==> src/rtl/latch_bank_ctrl.sv <==
// latch_bank_ctrl: arbitrates write requesters onto a bank of transparent latches.
// Each write runs SETUP (data only), OPEN (one enable for OPEN_CYC cycles) and CLOSE (hold).
// Macro LATCH_BANK_CTRL_RR_EN selects round-robin arbitration; otherwise fixed priority.
module latch_bank_ctrl #(
    parameter int unsigned NUM_REQ     = 4,
    parameter int unsigned NUM_ENTRIES = 8,
    parameter int unsigned DATA_W      = 8,
    parameter int unsigned OPEN_CYC    = 1,
    localparam int unsigned ADDR_W     = $clog2(NUM_ENTRIES)
) (
    input  logic                      clk,
    input  logic                      rst,
    input  logic [NUM_REQ-1:0]        req_valid,
    input  logic [NUM_REQ*ADDR_W-1:0] req_addr,
    input  logic [NUM_REQ*DATA_W-1:0] req_data,
    output logic [NUM_REQ-1:0]        req_ready,
    output logic [NUM_ENTRIES-1:0]    lat_en,
    output logic [DATA_W-1:0]         lat_d,
    output logic                      busy,
    output logic                      done
);

    localparam int unsigned CNT_W = 4;

    typedef enum logic [1:0] {
        IDLE  = 2'd0,
        SETUP = 2'd1,
        OPEN  = 2'd2,
        CLOSE = 2'd3
    } state_t;

    state_t              state;
    logic [ADDR_W-1:0]   cap_addr;
    logic [CNT_W-1:0]    cnt;

    logic [NUM_REQ-1:0]  gnt_c;
    logic                gnt_any_c;
    logic [ADDR_W-1:0]   gnt_addr_c;
    logic [DATA_W-1:0]   gnt_data_c;

`ifdef LATCH_BANK_CTRL_RR_EN
    localparam int unsigned IDX_W = (NUM_REQ > 1) ? $clog2(NUM_REQ) : 1;

    logic [IDX_W-1:0]    rr_ptr;
    logic [IDX_W-1:0]    gnt_idx_c;

    // Round-robin pick: scan from rr_ptr upward, wrapping at NUM_REQ
    always_comb begin
        gnt_c      = '0;
        gnt_any_c  = 1'b0;
        gnt_addr_c = '0;
        gnt_data_c = '0;
        gnt_idx_c  = '0;
        for (int unsigned i = 0; i < NUM_REQ; i++) begin
            int unsigned idx;
            idx = (32'(rr_ptr) + i) % NUM_REQ;
            if (!gnt_any_c && req_valid[idx]) begin
                gnt_any_c  = 1'b1;
                gnt_c[idx] = 1'b1;
                gnt_idx_c  = IDX_W'(idx);
                gnt_addr_c = req_addr[idx*ADDR_W +: ADDR_W];
                gnt_data_c = req_data[idx*DATA_W +: DATA_W];
            end
        end
    end
`else
    // Fixed-priority pick: lowest-index valid requester wins
    always_comb begin
        gnt_c      = '0;
        gnt_any_c  = 1'b0;
        gnt_addr_c = '0;
        gnt_data_c = '0;
        for (int unsigned i = 0; i < NUM_REQ; i++) begin
            if (!gnt_any_c && req_valid[i]) begin
                gnt_any_c  = 1'b1;
                gnt_c[i]   = 1'b1;
                gnt_addr_c = req_addr[i*ADDR_W +: ADDR_W];
                gnt_data_c = req_data[i*DATA_W +: DATA_W];
            end
        end
    end
`endif

    // Accept strobe is only offered while idle and out of reset
    always_comb begin
        req_ready = '0;
        if (!rst && state == IDLE) begin
            req_ready = gnt_c;
        end
    end

    // Write sequencer: capture, data setup, enable window, hold/close
    always_ff @(posedge clk) begin
        if (rst) begin
            state    <= IDLE;
            cap_addr <= '0;
            cnt      <= '0;
            lat_en   <= '0;
            lat_d    <= '0;
            busy     <= 1'b0;
            done     <= 1'b0;
`ifdef LATCH_BANK_CTRL_RR_EN
            rr_ptr   <= '0;
`endif
        end else begin
            case (state)
                IDLE: begin
                    done <= 1'b0;
                    if (gnt_any_c) begin
                        cap_addr <= gnt_addr_c;
                        lat_d    <= gnt_data_c;
                        busy     <= 1'b1;
                        state    <= SETUP;
`ifdef LATCH_BANK_CTRL_RR_EN
                        rr_ptr   <= IDX_W'((32'(gnt_idx_c) + 32'd1) % NUM_REQ);
`endif
                    end
                end
                SETUP: begin
                    lat_en <= NUM_ENTRIES'(1) << cap_addr;
                    cnt    <= CNT_W'(OPEN_CYC - 1);
                    state  <= OPEN;
                end
                OPEN: begin
                    if (cnt == '0) begin
                        lat_en <= '0;
                        done   <= 1'b1;
                        state  <= CLOSE;
                    end else begin
                        cnt <= cnt - CNT_W'(1);
                    end
                end
                CLOSE: begin
                    done  <= 1'b0;
                    busy  <= 1'b0;
                    state <= IDLE;
                end
                default: begin
                    lat_en <= '0;
                    done   <= 1'b0;
                    busy   <= 1'b0;
                    state  <= IDLE;
                end
            endcase
        end
    end

endmodule

==> config.mk <==
export PLATFORM = ihp-sg13g2
export DESIGN_NAME = latch_bank_ctrl
export DESIGN_NICKNAME = d
export VERILOG_FILES = /design/src/rtl/latch_bank_ctrl.sv
export SDC_FILE = /design/constraint.sdc
export NUM_CORES = 1
export LEC_CHECK = 0
export ABC_CLOCK_PERIOD_IN_PS = 1400
export BUFFER_PORTS_ARGS = -buffer_cell sg13g2_buf_2
export CORE_ASPECT_RATIO = 1.2
export CORE_MARGIN = 22
export CORE_UTILIZATION = 54
export CTS_CLUSTER_DIAMETER = 200
export CTS_CLUSTER_SIZE = 4
export DETAILED_ROUTE_END_ITERATION = 10
export GPL_ROUTABILITY_DRIVEN = 0
export PLACE_DENSITY = 0.87
export SLEW_MARGIN = 0
export SYNTH_ARGS = -nofsm -noshare
export SYNTH_HDL_FRONTEND = slang
export SYNTH_SLANG_ARGS = --single-unit
==> constraint.sdc <==
create_clock -name clk -period 1.4 [get_ports clk]
set_input_delay 0.07 -clock clk [delete_from_list [all_inputs] [get_ports clk]]
set_output_delay 0.07 -clock clk [all_outputs]
set_load 0.05 [all_outputs]
==> ihp-sg13g2_excerpts/config.mk <==
# From ihp-sg13g2/config.mk (excerpt)
# A value set with ?= is a default, which the design's own settings replace.
export DONT_USE_CELLS += \
sg13g2_lgcp_1 \
sg13g2_sighold \
sg13g2_slgcp_1 \
sg13g2_dfrbp_2
export IO_PLACER_V ?= Metal2
export IO_PLACER_H ?= Metal3
export MIN_ROUTING_LAYER    ?= Metal2
export MAX_ROUTING_LAYER    ?= Metal5
==> ihp-sg13g2_excerpts/tech.lef <==
# From ihp-sg13g2/lef/sg13g2_tech.lef (excerpt)
LAYER Metal2
  TYPE ROUTING ;
  DIRECTION VERTICAL ;
  PITCH 0.48 ;
  WIDTH 0.20 ;
END Metal2
LAYER Metal3
  TYPE ROUTING ;
  DIRECTION HORIZONTAL ;
  PITCH 0.42 ;
  WIDTH 0.20 ;
END Metal3
LAYER Metal4
  TYPE ROUTING ;
  DIRECTION VERTICAL ;
  PITCH 0.48 ;
  WIDTH 0.20 ;
END Metal4
LAYER Metal5
  TYPE ROUTING ;
  DIRECTION HORIZONTAL ;
  PITCH 0.42 ;
  WIDTH 0.20 ;
END Metal5
# From ihp-sg13g2/lef/sg13g2_stdcell.lef (excerpt)
SITE CoreSite
  CLASS CORE ;
  SIZE 0.48 BY 3.78 ;
END CoreSite
==> ihp-sg13g2_excerpts/setRC.tcl <==
# From ihp-sg13g2/setRC.tcl (excerpt)
# kohm/um and pF/um, for estimates until the routed wires are extracted.
set_layer_rc -layer Metal2 -resistance 2.53519E-03 -capacitance 1.69121E-04
set_layer_rc -layer Metal3 -resistance 1.54329E-03 -capacitance 1.82832E-04
set_layer_rc -layer Metal4 -resistance 6.31424E-04 -capacitance 1.66454E-04
set_layer_rc -layer Metal5 -resistance 6.84051E-04 -capacitance 8.57431E-05
set_wire_rc -signal -resistance 2.07259E-03 -capacitance 1.73072E-04
set_wire_rc -clock -resistance 2.48603E-03 -capacitance 1.44812E-04
==> ihp-sg13g2_excerpts/cells.lib <==
/* Parts of the Liberty data used for synthesis and timing (excerpt, values as in the source).
   Cells: for some kinds of gate, the type with the most total area after synthesis of run 1. It
   also covers part of the worst setup path after synthesis of run 1. Some of that path's arcs have
   their delay table, in full. Of an arc's conditions, only those that set its delay on the path are
   kept. Other cells, attributes and tables are omitted. */
/* ihp-sg13g2/lib/sg13g2_stdcell_typ_1p20V_25C.lib */
library (sg13g2_stdcell_typ_1p20V_25C) {
  delay_model : table_lookup;
  capacitive_load_unit (1,pf);
  leakage_power_unit : "1pW";
  time_unit : "1ns";
  voltage_unit : "1V";
  input_threshold_pct_fall : 50;
  input_threshold_pct_rise : 50;
  nom_temperature : 25;
  nom_voltage : 1.2;
  output_threshold_pct_fall : 50;
  output_threshold_pct_rise : 50;
  slew_lower_threshold_pct_fall : 20;
  slew_lower_threshold_pct_rise : 20;
  slew_upper_threshold_pct_fall : 80;
  slew_upper_threshold_pct_rise : 80;
  operating_conditions (sg13g2_stdcell_typ_1p20V_25C) {
    process : 1;
    temperature : 25;
    voltage : 1.2;
  }
  lu_table_template (TIMING_DELAY_7x7ds1) {
    variable_1 : input_net_transition;
    variable_2 : total_output_net_capacitance;
  }
  cell (sg13g2_a21o_1) {
    area : 12.7008;
    pin (X) {
      direction : "output";
      function : "((A1*A2)+B1)";
      max_capacitance : 0.3;
      timing () {
        related_pin : "A2";
        timing_sense : positive_unate;
        timing_type : combinational;
        when : "!B1";
        cell_fall (TIMING_DELAY_7x7ds1) {
          index_1 ("0.0186, 0.0966, 0.174, 0.3294, 0.6408, 1.263, 2.5074");
          index_2 ("0.001, 0.0234, 0.039, 0.0648, 0.108, 0.18, 0.3");
          values ( \
            "0.100553, 0.165033, 0.201213, 0.259171, 0.355489, 0.515701, 0.782203", \
            "0.131804, 0.196942, 0.23306, 0.291116, 0.387456, 0.548023, 0.814058", \
            "0.153553, 0.220067, 0.256482, 0.31468, 0.411171, 0.57123, 0.837844", \
            "0.18601, 0.25557, 0.292401, 0.350942, 0.447564, 0.607951, 0.87445", \
            "0.229472, 0.306266, 0.343796, 0.40263, 0.499519, 0.660145, 0.926723", \
            "0.282862, 0.371853, 0.412092, 0.472445, 0.56862, 0.728643, 0.996356", \
            "0.351107, 0.459021, 0.503041, 0.567354, 0.664991, 0.826321, 1.09324" \
          );
        }
      }
    }
    pin (A1) {
      direction : "input";
      capacitance : 0.00271758;
    }
    pin (A2) {
      direction : "input";
      capacitance : 0.00280734;
    }
    pin (B1) {
      direction : "input";
      capacitance : 0.00263163;
    }
  }
  cell (sg13g2_a21oi_1) {
    area : 9.072;
    cell_leakage_power : 114.477;
    pin (Y) {
      direction : "output";
      function : "!((A1*A2)+B1)";
      max_capacitance : 0.3;
    }
    pin (A1) {
      direction : "input";
      capacitance : 0.00301392;
    }
    pin (A2) {
      direction : "input";
      capacitance : 0.00304949;
    }
    pin (B1) {
      direction : "input";
      capacitance : 0.00287829;
    }
  }
  cell (sg13g2_buf_8) {
    area : 23.5872;
    cell_leakage_power : 692.69;
    pin (X) {
      direction : "output";
      function : "A";
      max_capacitance : 2.4;
    }
    pin (A) {
      direction : "input";
      capacitance : 0.00856578;
    }
  }
  cell (sg13g2_dfrbpq_1) {
    area : 48.9888;
    cell_leakage_power : 510.516;
    pin (Q) {
      direction : "output";
      function : "IQ";
      max_capacitance : 0.3;
      timing () {
        related_pin : "CLK";
        timing_sense : non_unate;
        timing_type : rising_edge;
        cell_rise (TIMING_DELAY_7x7ds1) {
          index_1 ("0.0186, 0.0966, 0.174, 0.3294, 0.6408, 1.263, 2.5074");
          index_2 ("0.001, 0.0234, 0.039, 0.0648, 0.108, 0.18, 0.3");
          values ( \
            "0.156312, 0.221556, 0.264872, 0.336742, 0.456284, 0.655461, 0.98727", \
            "0.193883, 0.259702, 0.303134, 0.374646, 0.494267, 0.693571, 1.02603", \
            "0.219552, 0.28525, 0.328671, 0.400172, 0.519756, 0.718981, 1.05283", \
            "0.258003, 0.323679, 0.367198, 0.438686, 0.558207, 0.75734, 1.0894", \
            "0.313349, 0.378983, 0.422406, 0.494019, 0.613563, 0.812697, 1.14462", \
            "0.389671, 0.455303, 0.498808, 0.570266, 0.689911, 0.889149, 1.22102", \
            "0.492522, 0.55849, 0.601935, 0.673454, 0.793027, 0.992345, 1.32417" \
          );
        }
      }
    }
    pin (CLK) {
      direction : "input";
      capacitance : 0.00276968;
    }
    pin (D) {
      direction : "input";
      capacitance : 0.00141962;
    }
    pin (RESET_B) {
      direction : "input";
      capacitance : 0.00508666;
    }
    ff (IQ,IQN) {
      clear : "RESET_B'";
      clocked_on : "CLK";
      next_state : "D";
    }
  }
  cell (sg13g2_o21ai_1) {
    area : 9.072;
    cell_leakage_power : 126.64;
    pin (Y) {
      direction : "output";
      function : "!((A1+A2)*B1)";
      max_capacitance : 0.3;
    }
    pin (A1) {
      direction : "input";
      capacitance : 0.00337155;
    }
    pin (A2) {
      direction : "input";
      capacitance : 0.0033406;
    }
    pin (B1) {
      direction : "input";
      capacitance : 0.00320963;
    }
  }
}
* Use of the excerpt's cells after synthesis of run 1
** Cells by type
- dfrbpq_1 :: number 27, total area 1322.7 um^2
- o21ai_1 :: number 25, total area 226.8 um^2
- a21oi_1 :: number 20, total area 181.4 um^2
- buf_8 :: number 5, total area 117.9 um^2
- a21o_1 :: number 6, total area 76.2 um^2
- types not in the excerpt (22) :: number 105, total area 1023.3 um^2
- total :: number 188, total area 2948.4 um^2

* Worst setup path after synthesis of run 1, arc by arc
No wires, ideal clock.
** Launch
- Path type :: register -> register
- Launch clock arrival :: 0.0000 ns
** Arc by arc
- dfrbpq_1 :: timing arc CLK to Q, edges rise to rise, input transition 0.0000 ns, fanout 2, load capacitance 0.0113 pF, cell delay 0.1772 ns
- buf_8 :: timing arc A to X, edges rise to rise, input transition 0.0566 ns, fanout 10, load capacitance 0.0300 pF, cell delay 0.0857 ns
- nor2b_2 :: timing arc B_N to Y, edges rise to rise, input transition 0.0300 ns, fanout 3, load capacitance 0.0091 pF, cell delay 0.1081 ns
- nand3_1 :: timing arc B to Y, edges rise to fall, input transition 0.0584 ns, fanout 5, load capacitance 0.0143 pF, cell delay 0.1492 ns
- and2_1 :: timing arc A to X, edges fall to fall, input transition 0.1440 ns, fanout 6, load capacitance 0.0166 pF, cell delay 0.1433 ns
- a21o_1 :: timing arc A2 to X, edges fall to fall, input transition 0.0625 ns, fanout 1, load capacitance 0.0014 pF, cell delay 0.1194 ns
** At the end point
- Arrival time :: 0.7829 ns
- Data required time :: 1.2806 ns
- Setup slack :: 0.4976 ns

==> implementation parameters, run 1 <==
Parameter                              Value

Cells and area
  Filler cell count ... 284
  Fin util ... 0.7031
  Footprint of the multi-input gates ... 1305 sq um
  Final Net Count ... 342
  Total area of sequential cells ... 1323 sq um
  Most common cell after layout, fill and taps aside ... buf_2
  Final antenna diode count ... 0
  Area delta synth->final ... 27.20%
  Fraction of layout instances using a drive strength above 1 ... 0.3024
  Leading cell types in the layout, fill and taps excluded ... 73 x buf_2, 27 x dfrbpq_1, 27 x tiehi, 25 x o21ai_1, 20 x a21oi_1

GRT
  Antenna violations before repair ... 0
  Number of global-route vias before repair ... 1509
  Maximum number of pins on one net before global-route repair ... 9
  Overall track demand over capacity in global routing ... 0.06302
  Remaining Overflow, GRT ... 0
  First-pass GRT wire length ... 9.525 mm

Yosys
  Cell type contributing the most total cell area after synthesis ... dfrbpq_1
  Portion of netlist area occupied by mux cells ... 0
  Dominant combinational cell family by area after synthesis ... compound AO/OA/AOI/OAI gates
  Syn Inst Count ... 188
  Count of unique library cells instantiated by Yosys ... 27
  Cell types occupying the most area after synthesis ... dfrbpq_1 45%, o21ai_1 7.7%, a21oi_1 6.2%
  Post-synthesis sequential area ratio ... 0.4486
  Complex-gate fraction of the synthesized area ... 0.2517
  Post-synth top area share ... 0.4486
  Main flop type after synthesis ... dfrbpq_1
  Synth Area per Inst ... 15.68 sq um
  Synth warnings ... 1
  Xor/xnor share of the synthesized area ... 0
  Number of storage elements in the synthesis netlist ... 27
  Simple-gate portion of the synthesized area ... 0.1908
  Synthesized area ... 2948 sq um

Critical path
  Register-to-Register Path Depth ... 4
  Class of the most critical setup path ... reg2out
  Max incr delay on CP ... 240 ps
  Critical-path cell list ... buf_1 -> nor3_1 -> and3_1 -> buf_2
  Critical path capture point type ... primary output
  WP data arrival ... 1130 ps
  Launch instance of the worst register-to-register path ... state[1]
  Reg2Reg Setup Slack ... 360 ps
  Reg2Reg Capture Point ... lat_en[6]
  Data required time of the critical path ... 1330 ps
  Buffers and inverters on the worst path ... 2
  Path length in cells of the critical path ... 4
  Top fanout value on the critical path ... 6
  Kind of cell adding the most delay to the critical path ... simple AND/OR/NAND/NOR gates
  Slowest stage cell, crit path ... nor3_1
  Setup crit start kind ... flip-flop

Die
  Tapcells ... 0
  Initial Util ... 0.5527
  I/O pin total ... 72
  Rows ... 21
  Core Footprint ... 5334 sq um
  Chip height ... 124.9 um
  Horizontal extent of the die ... 111.5 um
  Die Area ... 13930 sq um

Clocking
  Cts bufs inserted ... 5
  Clock Tree Root ... buf_4
  CTS clock-pin slew for the worst setup and hold paths ... 40 ps
  Clock Path Buffers ... 2
  Depth of the CTS H-tree ... 2
  Clk sink count ... 27
  Post-cts gate resize count ... 0
  Clock latency on the worst-skew pair ... 190 ps
  Number of hold buffers added after CTS ... 0
  Setup fix buffers added after clock tree synthesis ... 0
  CTS tree ... done

Power and ir drop
  Highest ir drop seen on vdd ... 0.01013 V
  Total power divided by cell area ... 500.7 nW/um^2
  Leak Pwr ... 117.2 nW

Status
  Outcome ... finished clean

Timing
  Headroom to the max-slew limit ... 0.8929
  Time the final worst path needs with I/O delays and setup ... 1198 ps
  Unrepaired setup endpoints after global routing ... no
  Total negative setup slack ... 0 ps
  Final-report setup violation count ... 0
  Max Clock Skew ... 4.080 ps
  Max-fanout violation count ... 0
  Final period utilization ... 0.8556
  Fmax achieved ... 834.8 MHz
  Final Max Slew Viols ... 0
  Pin slew with the least headroom to its limit ... 268.4 ps
  Final-report hold violation count ... 0

Min path
  Min-delay src ... rst
  Worst Hold End ... cap_addr[1]
  Worst Hold Class ... in2reg
  WHS Path Cells ... 2

Route
  1st-iter DRT viols ... 92
  Number of vias after detailed routing ... 1561
  Detailed-route wire length per cell ... 21.76 um
  # DRC ... 0
  Antenna violation net count after detailed routing ... 0
  Wire length reported by the detailed router ... 6.332 mm
  Iteration count of the initial detailed-routing pass ... 4
  Post-DR vias/cell ... 5.364

Placement
  HPWL after detailed placement ... 5.430 mm
  Buffers on Ports ... 71

Job
  Max-cap viol count ... 0
area by class of cell:
| cell class | instances | share of cell area |
|---|---|---|
| Sequential cell | 27 | 0.3527 |
| Multi-Input combinational cell | 131 | 0.3478 |
| Timing Repair Buffer | 86 | 0.2061 |
| Tie cell | 27 | 0.05225 |
| Inverter | 14 | 0.02032 |
| Clock buffer | 5 | 0.01935 |
| Clock inverter | 1 | 0.001451 |
power breakdown:
group,internal [mW],total [mW],switching [mW]
clock network,0.134,0.283,0.149
registers,1.14,1.17,0.0334
logic,0.152,0.422,0.270
total,1.43,1.88,0.453
synth_stat cells, types with 5 or more instances:
cell type and number:
a221oi_1 11, and2_1 5, buf_8 5, nor2_1 9, buf_1 7, nor3_1 12
inv_1 14, a21o_1 6, nand2_1 15, nand2b_1 5, a21oi_1 20, dfrbpq_1 27
a21oi_2 6, o21ai_1 25
kinds of logic (layout without fill, tap and decap cells):
logic type | count (synthesis) | in the layout
buffers and inverters | 29 | 106
AND/OR/NAND/NOR | 62 | 62
other | 1 | 27
flip-flops | 27 | 27
AO/OA/AOI/OAI | 69 | 69
routing by layer:
layer	part of all wire	wire [um]	GRT usage	up-vias
Metal1	-	-	-	864
Metal3	0.46	2921	0.1039	14
Metal5	0	0	0	-
Metal2	0.52	3291	0.1543	683
Metal4	0.019	119	0	0
stage by stage:
stage	setup slack (ps)	area, sq um	hold WS (ps)	power [mW]	cells
floorplan	497.6	3137	209.7	1.517	214
global placement	353.9	3672	241.2	1.598	285
detailed placement	326.8	3672	242.7	1.607	285
CTS	194.5	3750	34.23	1.890	291
global route	122.5	3750	28.07	1.955	291
finish	202.2	3750	43.10	1.878	291
worst max path at each step:
stage	from	to	slack [ps]
3_5_place_dp	req_valid[1]	lat_d[7]	330
3_3_place_gp	req_valid[1]	lat_d[3]	350
5_1_grt	state[0]	req_ready[2]	120
2_1_floorplan	state[1]	lat_en[0]	500
6_report	state[0]	req_ready[1]	200
4_1_cts	state[0]	req_ready[1]	190
state kept, by name, indices dropped and copies added, names as in the netlist:
register  count
lat_d         8
busy          1
lat_en        8
cnt           4
done          1
cap_addr      3
state         2
(Power assumes the default switching activity.)
==> run 2: changes to the inputs <==
SETUP_SLACK_MARGIN = 0.3   (was not set)
==> run 2 against run 1 <==
Effect of this change:
- count of clock-buffer cells in the layout unchanged
- maximum frequency up 15%
- critical path type is now in2out
- clock power about the same
- largest cell class unchanged
- cell count unchanged
- highest routed layer unchanged
- sequential cell count unchanged
==> implementation parameters, run 2 (synthesized netlist as in run 1, its figures left out) <==
Parameter                              Value

Status
  Outcome ... finished clean

Timing
  Pin slew with the least headroom to its limit ... 268.9 ps (+0.4487 ps)
  Time the final worst path needs with I/O delays and setup ... 1042 ps (-155.8 ps)
  Unrepaired setup endpoints after global routing ... no
  Fmax achieved ... 959.6 MHz (+15%)
  Final period utilization ... 0.7443 (-0.1113)
  Final Max Slew Viols ... 0 (unchanged)
  Headroom to the max-slew limit ... 0.8928 (about the same)
  Max-fanout violation count ... 0 (unchanged)
  Max Clock Skew ... 5.157 ps (+1.077 ps)
  Total negative setup slack ... 0 ps (unchanged)
  Final-report hold violation count ... 0 (unchanged)
  Final-report setup violation count ... 0 (unchanged)

Critical path
  Data required time of the critical path ... 1330 ps (about the same)
  WP data arrival ... 970 ps (-160 ps)
  Max incr delay on CP ... 270 ps (+30 ps)
  Setup crit start kind ... primary input
  Most frequent cell on the critical path ... buf_2
  Reg2Reg Setup Slack ... 400 ps (+40 ps)
  CP Capture Point ... req_ready[3]
  Launch instance of the worst register-to-register path ... cnt[0]
  Register-to-Register Path Depth ... 4 (unchanged)
  Critical-path cell list ... buf_2 -> buf_2 -> nor4_2 -> buf_8 -> and2_1 -> buf_2
  Start point of the critical path ... req_valid[1]
  Top fanout value on the critical path ... 8 (+2)
  Critical path capture point type ... primary output
  Reg2Reg Capture Point ... lat_en[6]
  Class of the most critical setup path ... in2out
  Slowest stage cell, crit path ... nor4_2

Route
  # DRC ... 0 (unchanged)
  Iteration count of the initial detailed-routing pass ... 4 (unchanged)
  Antenna violation net count after detailed routing ... 0 (unchanged)
  Routed Metal3 length ... 2.920 mm (about the same)
  Detailed-route wire length per cell ... 21.82 um (+0.30%)
  Wire length reported by the detailed router ... 6.351 mm (+0.30%)
  1st-iter DRT viols ... 111 (+21%)
  Post-DR vias/cell ... 5.392 (+0.51%)
  Metal2 WL ... 3.291 mm (unchanged)
  Number of vias after detailed routing ... 1569 (+0.51%)
  Total Metal4 wirelength after detailed routing ... 140 um (+18%)

GRT
  Maximum number of pins on one net before global-route repair ... 9 (unchanged)
  Remaining Overflow, GRT ... 0 (unchanged)
  Number of global-route vias before repair ... 1504 (-0.33%)
  Antenna violations before repair ... 0 (unchanged)
  First-pass GRT wire length ... 9.504 mm (-0.22%)
  Overall track demand over capacity in global routing ... 0.06287 (-0.0001490)

Cells and area
  Most common cell after layout, fill and taps aside ... buf_2
  Registers with the highest flip-flop counts ... lat_d x8, lat_en x8, cnt x4
  Final antenna diode count ... 0 (unchanged)
  Fraction of layout instances using a drive strength above 1 ... 0.3162 (+0.01375)
  Leading cell types in the layout, fill and taps excluded ... 73 x buf_2, 27 x tiehi, 26 x dfrbpq_1, 25 x o21ai_1, 20 x a21oi_1
  Final Net Count ... 342 (unchanged)
  Area delta synth->final ... 28.00%

Die
  Tapcells ... 0 (unchanged)
  Horizontal extent of the die ... 111.5 um (unchanged)
  Die Area ... 13930 sq um (unchanged)
  Core Footprint ... 5334 sq um (unchanged)
  Initial Util ... 0.5527 (unchanged)
  I/O pin total ... 72 (unchanged)
  Chip height ... 124.9 um (unchanged)
  Rows ... 21 (unchanged)

Placement
  Buffers on Ports ... 71 (unchanged)
  HPWL after detailed placement ... 5.430 mm (unchanged)

Clocking
  Clock latency on the worst-skew pair ... 190 ps (about the same)
  CTS tree ... done
  Depth of the CTS H-tree ... 2 (unchanged)
  Setup fix buffers added after clock tree synthesis ... 0 (unchanged)
  Number of hold buffers added after CTS ... 0 (unchanged)
  Clock Path Buffers ... 2 (unchanged)
  Cts bufs inserted ... 5 (unchanged)
  Clk sink count ... 27 (unchanged)
  Clock Tree Root ... buf_4
  CTS clock-pin slew for the worst setup and hold paths ... 40 ps (about the same)

Power and ir drop
  Highest ir drop seen on vdd ... 0.01011 V (-0.18%)
  Total power divided by cell area ... 499.0 nW/um^2 (-0.35%)
  Total chip power ... 1.883 mW (+0.28%)
  Leak Pwr ... 117.1 nW (about the same)

Min path
  Worst Hold Class ... in2reg

Job
  Max-cap viol count ... 0 (unchanged)
[run 2: worst max-delay path: cells and delay by family]
| family | cells | cell delay (ps) |
|---|---|---|
| and+or+nand+nor | 2 | 360 |
| buffers and inverters | 4 | 540 |
[run 2: layout make-up]
cell class / instances / area [sq um]
Clock buffer: 5 / 72.58
Inverter: 14 / 76.20
Fill cell: 278 / 1560
Multi-Input combinational cell: 131 / 1312
Sequential cell: 27 / 1325
Tie cell: 27 / 196.0
Timing Repair Buffer: 86 / 787.5
Clock inverter: 1 / 5.443
[run 2: power by group]
group          switching [mW]  total [mW]  internal (mW)
sequential             0.0332        1.17           1.14
clock                   0.150       0.284          0.134
combinational           0.270       0.426          0.155
total                   0.454        1.88           1.43
[run 2: worst min path at each step]
stage,startpoint,to,depth (start not counted)
2_1_floorplan,req_addr[11],cap_addr[2],2
3_3_place_gp,rst,lat_d[0],2
6_report,rst,cap_addr[1],2
4_1_cts,rst,cap_addr[1],2
5_1_grt,rst,cap_addr[1],2
3_5_place_dp,rst,cap_addr[1],2
[run 2: repair_timing]
item                       CTS  global route
resized for setup            2             4
setup endpoints to repair    4             8
pin swaps                    1             1
[run 2: stage by stage]
step / std cells / setup slack [ps] / hold slack, ps / util / instance area [sq um]
2_1_floorplan: 214 / 497.6 / 209.7 / - / 3137
3_3_place_gp: 285 / 353.9 / 241.2 / 0.6884 / 3672
3_5_place_dp: 285 / 326.8 / 242.7 / 0.6884 / 3672
4_1_cts: 291 / 308.7 / 34.23 / 0.7048 / 3759
5_1_grt: 291 / 305.8 / 28.07 / 0.7075 / 3774
6_report: 291 / 357.9 / 43.20 / 0.7075 / 3774
[run 2: routing by layer]
metal,vias to the layer above,GRT usage,share of wire
Metal5,-,0,0
Metal4,0,0,0.022
Metal3,18,0.1036,0.46
Metal2,689,0.1540,0.52
Metal1,862,-,-
==> run 3: changes to the inputs <==
ABC_CLOCK_PERIOD_IN_PS = 900   (was 1400)
CORE_UTILIZATION = 45   (was 54)
PLACE_DENSITY = 0.77   (was 0.87)
clock period = 0.9 ns   (was 1.4 ns; I/O delays follow)
==> run 3 against run 2 <==
Effect of this change:
- the run now ends with setup timing unresolved
- utilization fell by 4.2 points
- critical path depth fell by 2
- combinational power rose by 100%
- clock power rose by 64%
- total power rose by 67%
- die area rose by 12%
- first-iteration DRC count fell by 48%
- register-to-register slack got worse by 430 ps
- routed wire length rose by 6.5%
==> implementation parameters, run 3 (synthesized netlist as in run 1, its figures left out) <==
Parameter                              Value

Timing
  Unrepaired setup endpoints after global routing ... yes
  Final-report hold violation count ... 0 (unchanged)
  Max Clock Skew ... 9.704 ps (+4.547 ps)
  Final period utilization ... 1.029
  Max-fanout violation count ... 0 (unchanged)
  Final Max Slew Viols ... 0 (unchanged)
  Time the final worst path needs with I/O delays and setup ... 925.7 ps
  Pin slew with the least headroom to its limit ... 226.0 ps (-42.84 ps)
  Fmax achieved ... 1080 MHz
  Worst hold margin ... 49.74 ps (+6.538 ps)
  Headroom to the max-slew limit ... 0.9099 (+0.01708)
  Final-report setup violation count ... 2 (+2)
  Minimum setup slack in the final design ... -25.66 ps (-383.6 ps)

Clocking
  Cts bufs inserted ... 5 (unchanged)
  Depth of the CTS H-tree ... 2 (unchanged)
  CTS tree ... done
  Clock Path Buffers ... 2 (unchanged)
  Clock Tree Root ... buf_4
  Clock latency on the worst-skew pair ... 190 ps (about the same)
  CTS clock-pin slew for the worst setup and hold paths ... 50 ps (about the same)
  Clk sink count ... 27 (unchanged)
  Number of hold buffers added after CTS ... 0 (unchanged)

Route
  Wire length reported by the detailed router ... 6.766 mm (+6.5%)
  Detailed-route wire length per cell ... 21.83 um (about the same)
  # DRC ... 0 (unchanged)
  Number of vias after detailed routing ... 1613 (+2.8%)
  Iteration count of the initial detailed-routing pass ... 4 (unchanged)
  Antenna violation net count after detailed routing ... 0 (unchanged)
  Post-DR vias/cell ... 5.203 (-3.5%)
  1st-iter DRT viols ... 58 (-48%)

Critical path
  Top fanout value on the critical path ... 8 (unchanged)
  Setup crit start kind ... flip-flop
  Slowest stage cell, crit path ... or3_2
  Max incr delay on CP ... 240 ps (-30 ps)
  Data required time of the critical path ... 950 ps (-380 ps)
  Critical path capture point type ... flip-flop
  Class of the most critical setup path ... reg2reg
  Critical-path cell list ... buf_1 -> or3_2 -> buf_8 -> a221oi_1
  Buffers and inverters on the worst path ... 2 (-2)
  WP data arrival ... 980 ps (about the same)
  Kind of cell adding the most delay to the critical path ... simple AND/OR/NAND/NOR gates

Job
  Max-cap viol count ... 0 (unchanged)

Die
  Die Area ... 15640 sq um (+12%)
  Horizontal extent of the die ... 117.9 um (+5.8%)
  Chip height ... 132.7 um (+6.2%)
  Tapcells ... 0 (unchanged)
  Initial Util ... 0.4618 (-0.09094)
  I/O pin total ... 72 (unchanged)
  Rows ... 23 (+9.5%)
  Core Footprint ... 6385 sq um (+20%)

Cells and area
  Most common cell after layout, fill and taps aside ... buf_2
  Registers with the highest flip-flop counts ... lat_d x8, lat_en x8, cnt x4
  Fraction of layout instances using a drive strength above 1 ... 0.3968 (+0.08062)
  Final Net Count ... 360 (+5.3%)
  Filler cell count ... 335 (+21%)
  Leading cell types in the layout, fill and taps excluded ... 59 x buf_2, 27 x tiehi, 25 x o21ai_1, 24 x dfrbpq_1, 20 x buf_1
  Area delta synth->final ... 44.06%
  Final antenna diode count ... 0 (unchanged)
  Number of non-filler instances in the completed layout ... 310 (+6.5%)
  Fin util ... 0.6652 (-0.04224)

Power and ir drop
  Total power divided by cell area ... 742.6 nW/um^2 (+49%)
  Total chip power ... 3.154 mW (+67%)
  Switching power as a share of total power ... 0.2407 (about the same)
  Net Sw Power ... 0.7594 mW (+67%)
  Sequential group share of total power ... 0.581 (-0.042)
  Highest ir drop seen on vdd ... 0.006539 V (-35%)
  Relative contribution of the clock network to total power ... 0.147 (-0.004)
  Internal Pwr Total ... 2.395 mW (+68%)
  Gate power share ... 0.272 (+0.046)
  Leak Pwr ... 161.6 nW (+38%)

Min path
  Worst Hold Class ... in2reg

GRT
  First-pass GRT wire length ... 10.10 mm (+6.3%)
  Maximum number of pins on one net before global-route repair ... 9 (unchanged)
  Overall track demand over capacity in global routing ... 0.05935 (-0.003521)
  Number of global-route vias before repair ... 1681 (+12%)
  Remaining Overflow, GRT ... 0 (unchanged)
  Antenna violations before repair ... 0 (unchanged)

Status
  Violated checks ... setup timing
  Outcome ... finished with violations

Placement
  Placed insts ... 299 (+4.9%)
  HPWL after detailed placement ... 5.614 mm (+3.4%)
  Minimum setup slack after placement ... -13.79 ps (-340.6 ps)
  Buffers on Ports ... 71 (unchanged)
==> run 3: cell count changes in the layout (fill, tap and decap cells not counted), sizes merged <==
cell | previous run | this run
buf | 91 | 110
==> run 3: final timing paths <==
kind,startpoint,to,slack (ps),cells after the start
worst max-delay path,state[0],lat_d[4],-30,4
worst min register to register,lat_en[7],lat_en[7],300,2
worst max register to register,state[0],lat_d[4],-30,4
worst min-delay path,rst,cnt[0],50,2
==> run 3: routing by layer <==
metal | global-route usage | wire length (um)
Metal3 | 0.09341 | 2924
Metal2 | 0.1513 | 3758
Metal5 | 0 | 0
Metal4 | 0 | 82
==> run 3: area by class of cell <==
| class | count | area (sq um) | area share |
|---|---|---|---|
| clock inverter | 1 | 5.443 | 0.001282 |
| inverter | 14 | 76.20 | 0.01794 |
| timing repair buffer | 104 | 1168 | 0.2751 |
| multi-input combinational | 131 | 1393 | 0.3281 |
| sequential | 27 | 1328 | 0.3127 |
| tie | 27 | 196.0 | 0.04613 |
| clock buffer | 6 | 79.83 | 0.01880 |
==> run 3: through the flow <==
stage	instance area, sq um	TNS [ps]
4_1_cts	4035	0
6_report	4248	-31.70
5_1_grt	4248	-775.5
3_5_place_dp	3837	-14.39
3_3_place_gp	3837	0
2_1_floorplan	3262	0
==> run 3: what timing repair did <==
item                                    CTS  global route
gates resized for setup                  17            35
setup buffers                             2             2
endpoints found under the setup margin   31            49
pin swaps                                10             6
hold endpoints to repair                  0             0
==> run 3: power by group through the flow <==
stage / Combinational (mW) / Sequential [mW] / Clock [mW]
3_3_place_gp: 0.684 / 1.84 / 0
3_5_place_dp: 0.696 / 1.85 / 0
6_report: 0.857 / 1.83 / 0.465
5_1_grt: 0.923 / 1.84 / 0.525
2_1_floorplan: 0.454 / 1.97 / 0
4_1_cts: 0.758 / 1.82 / 0.488
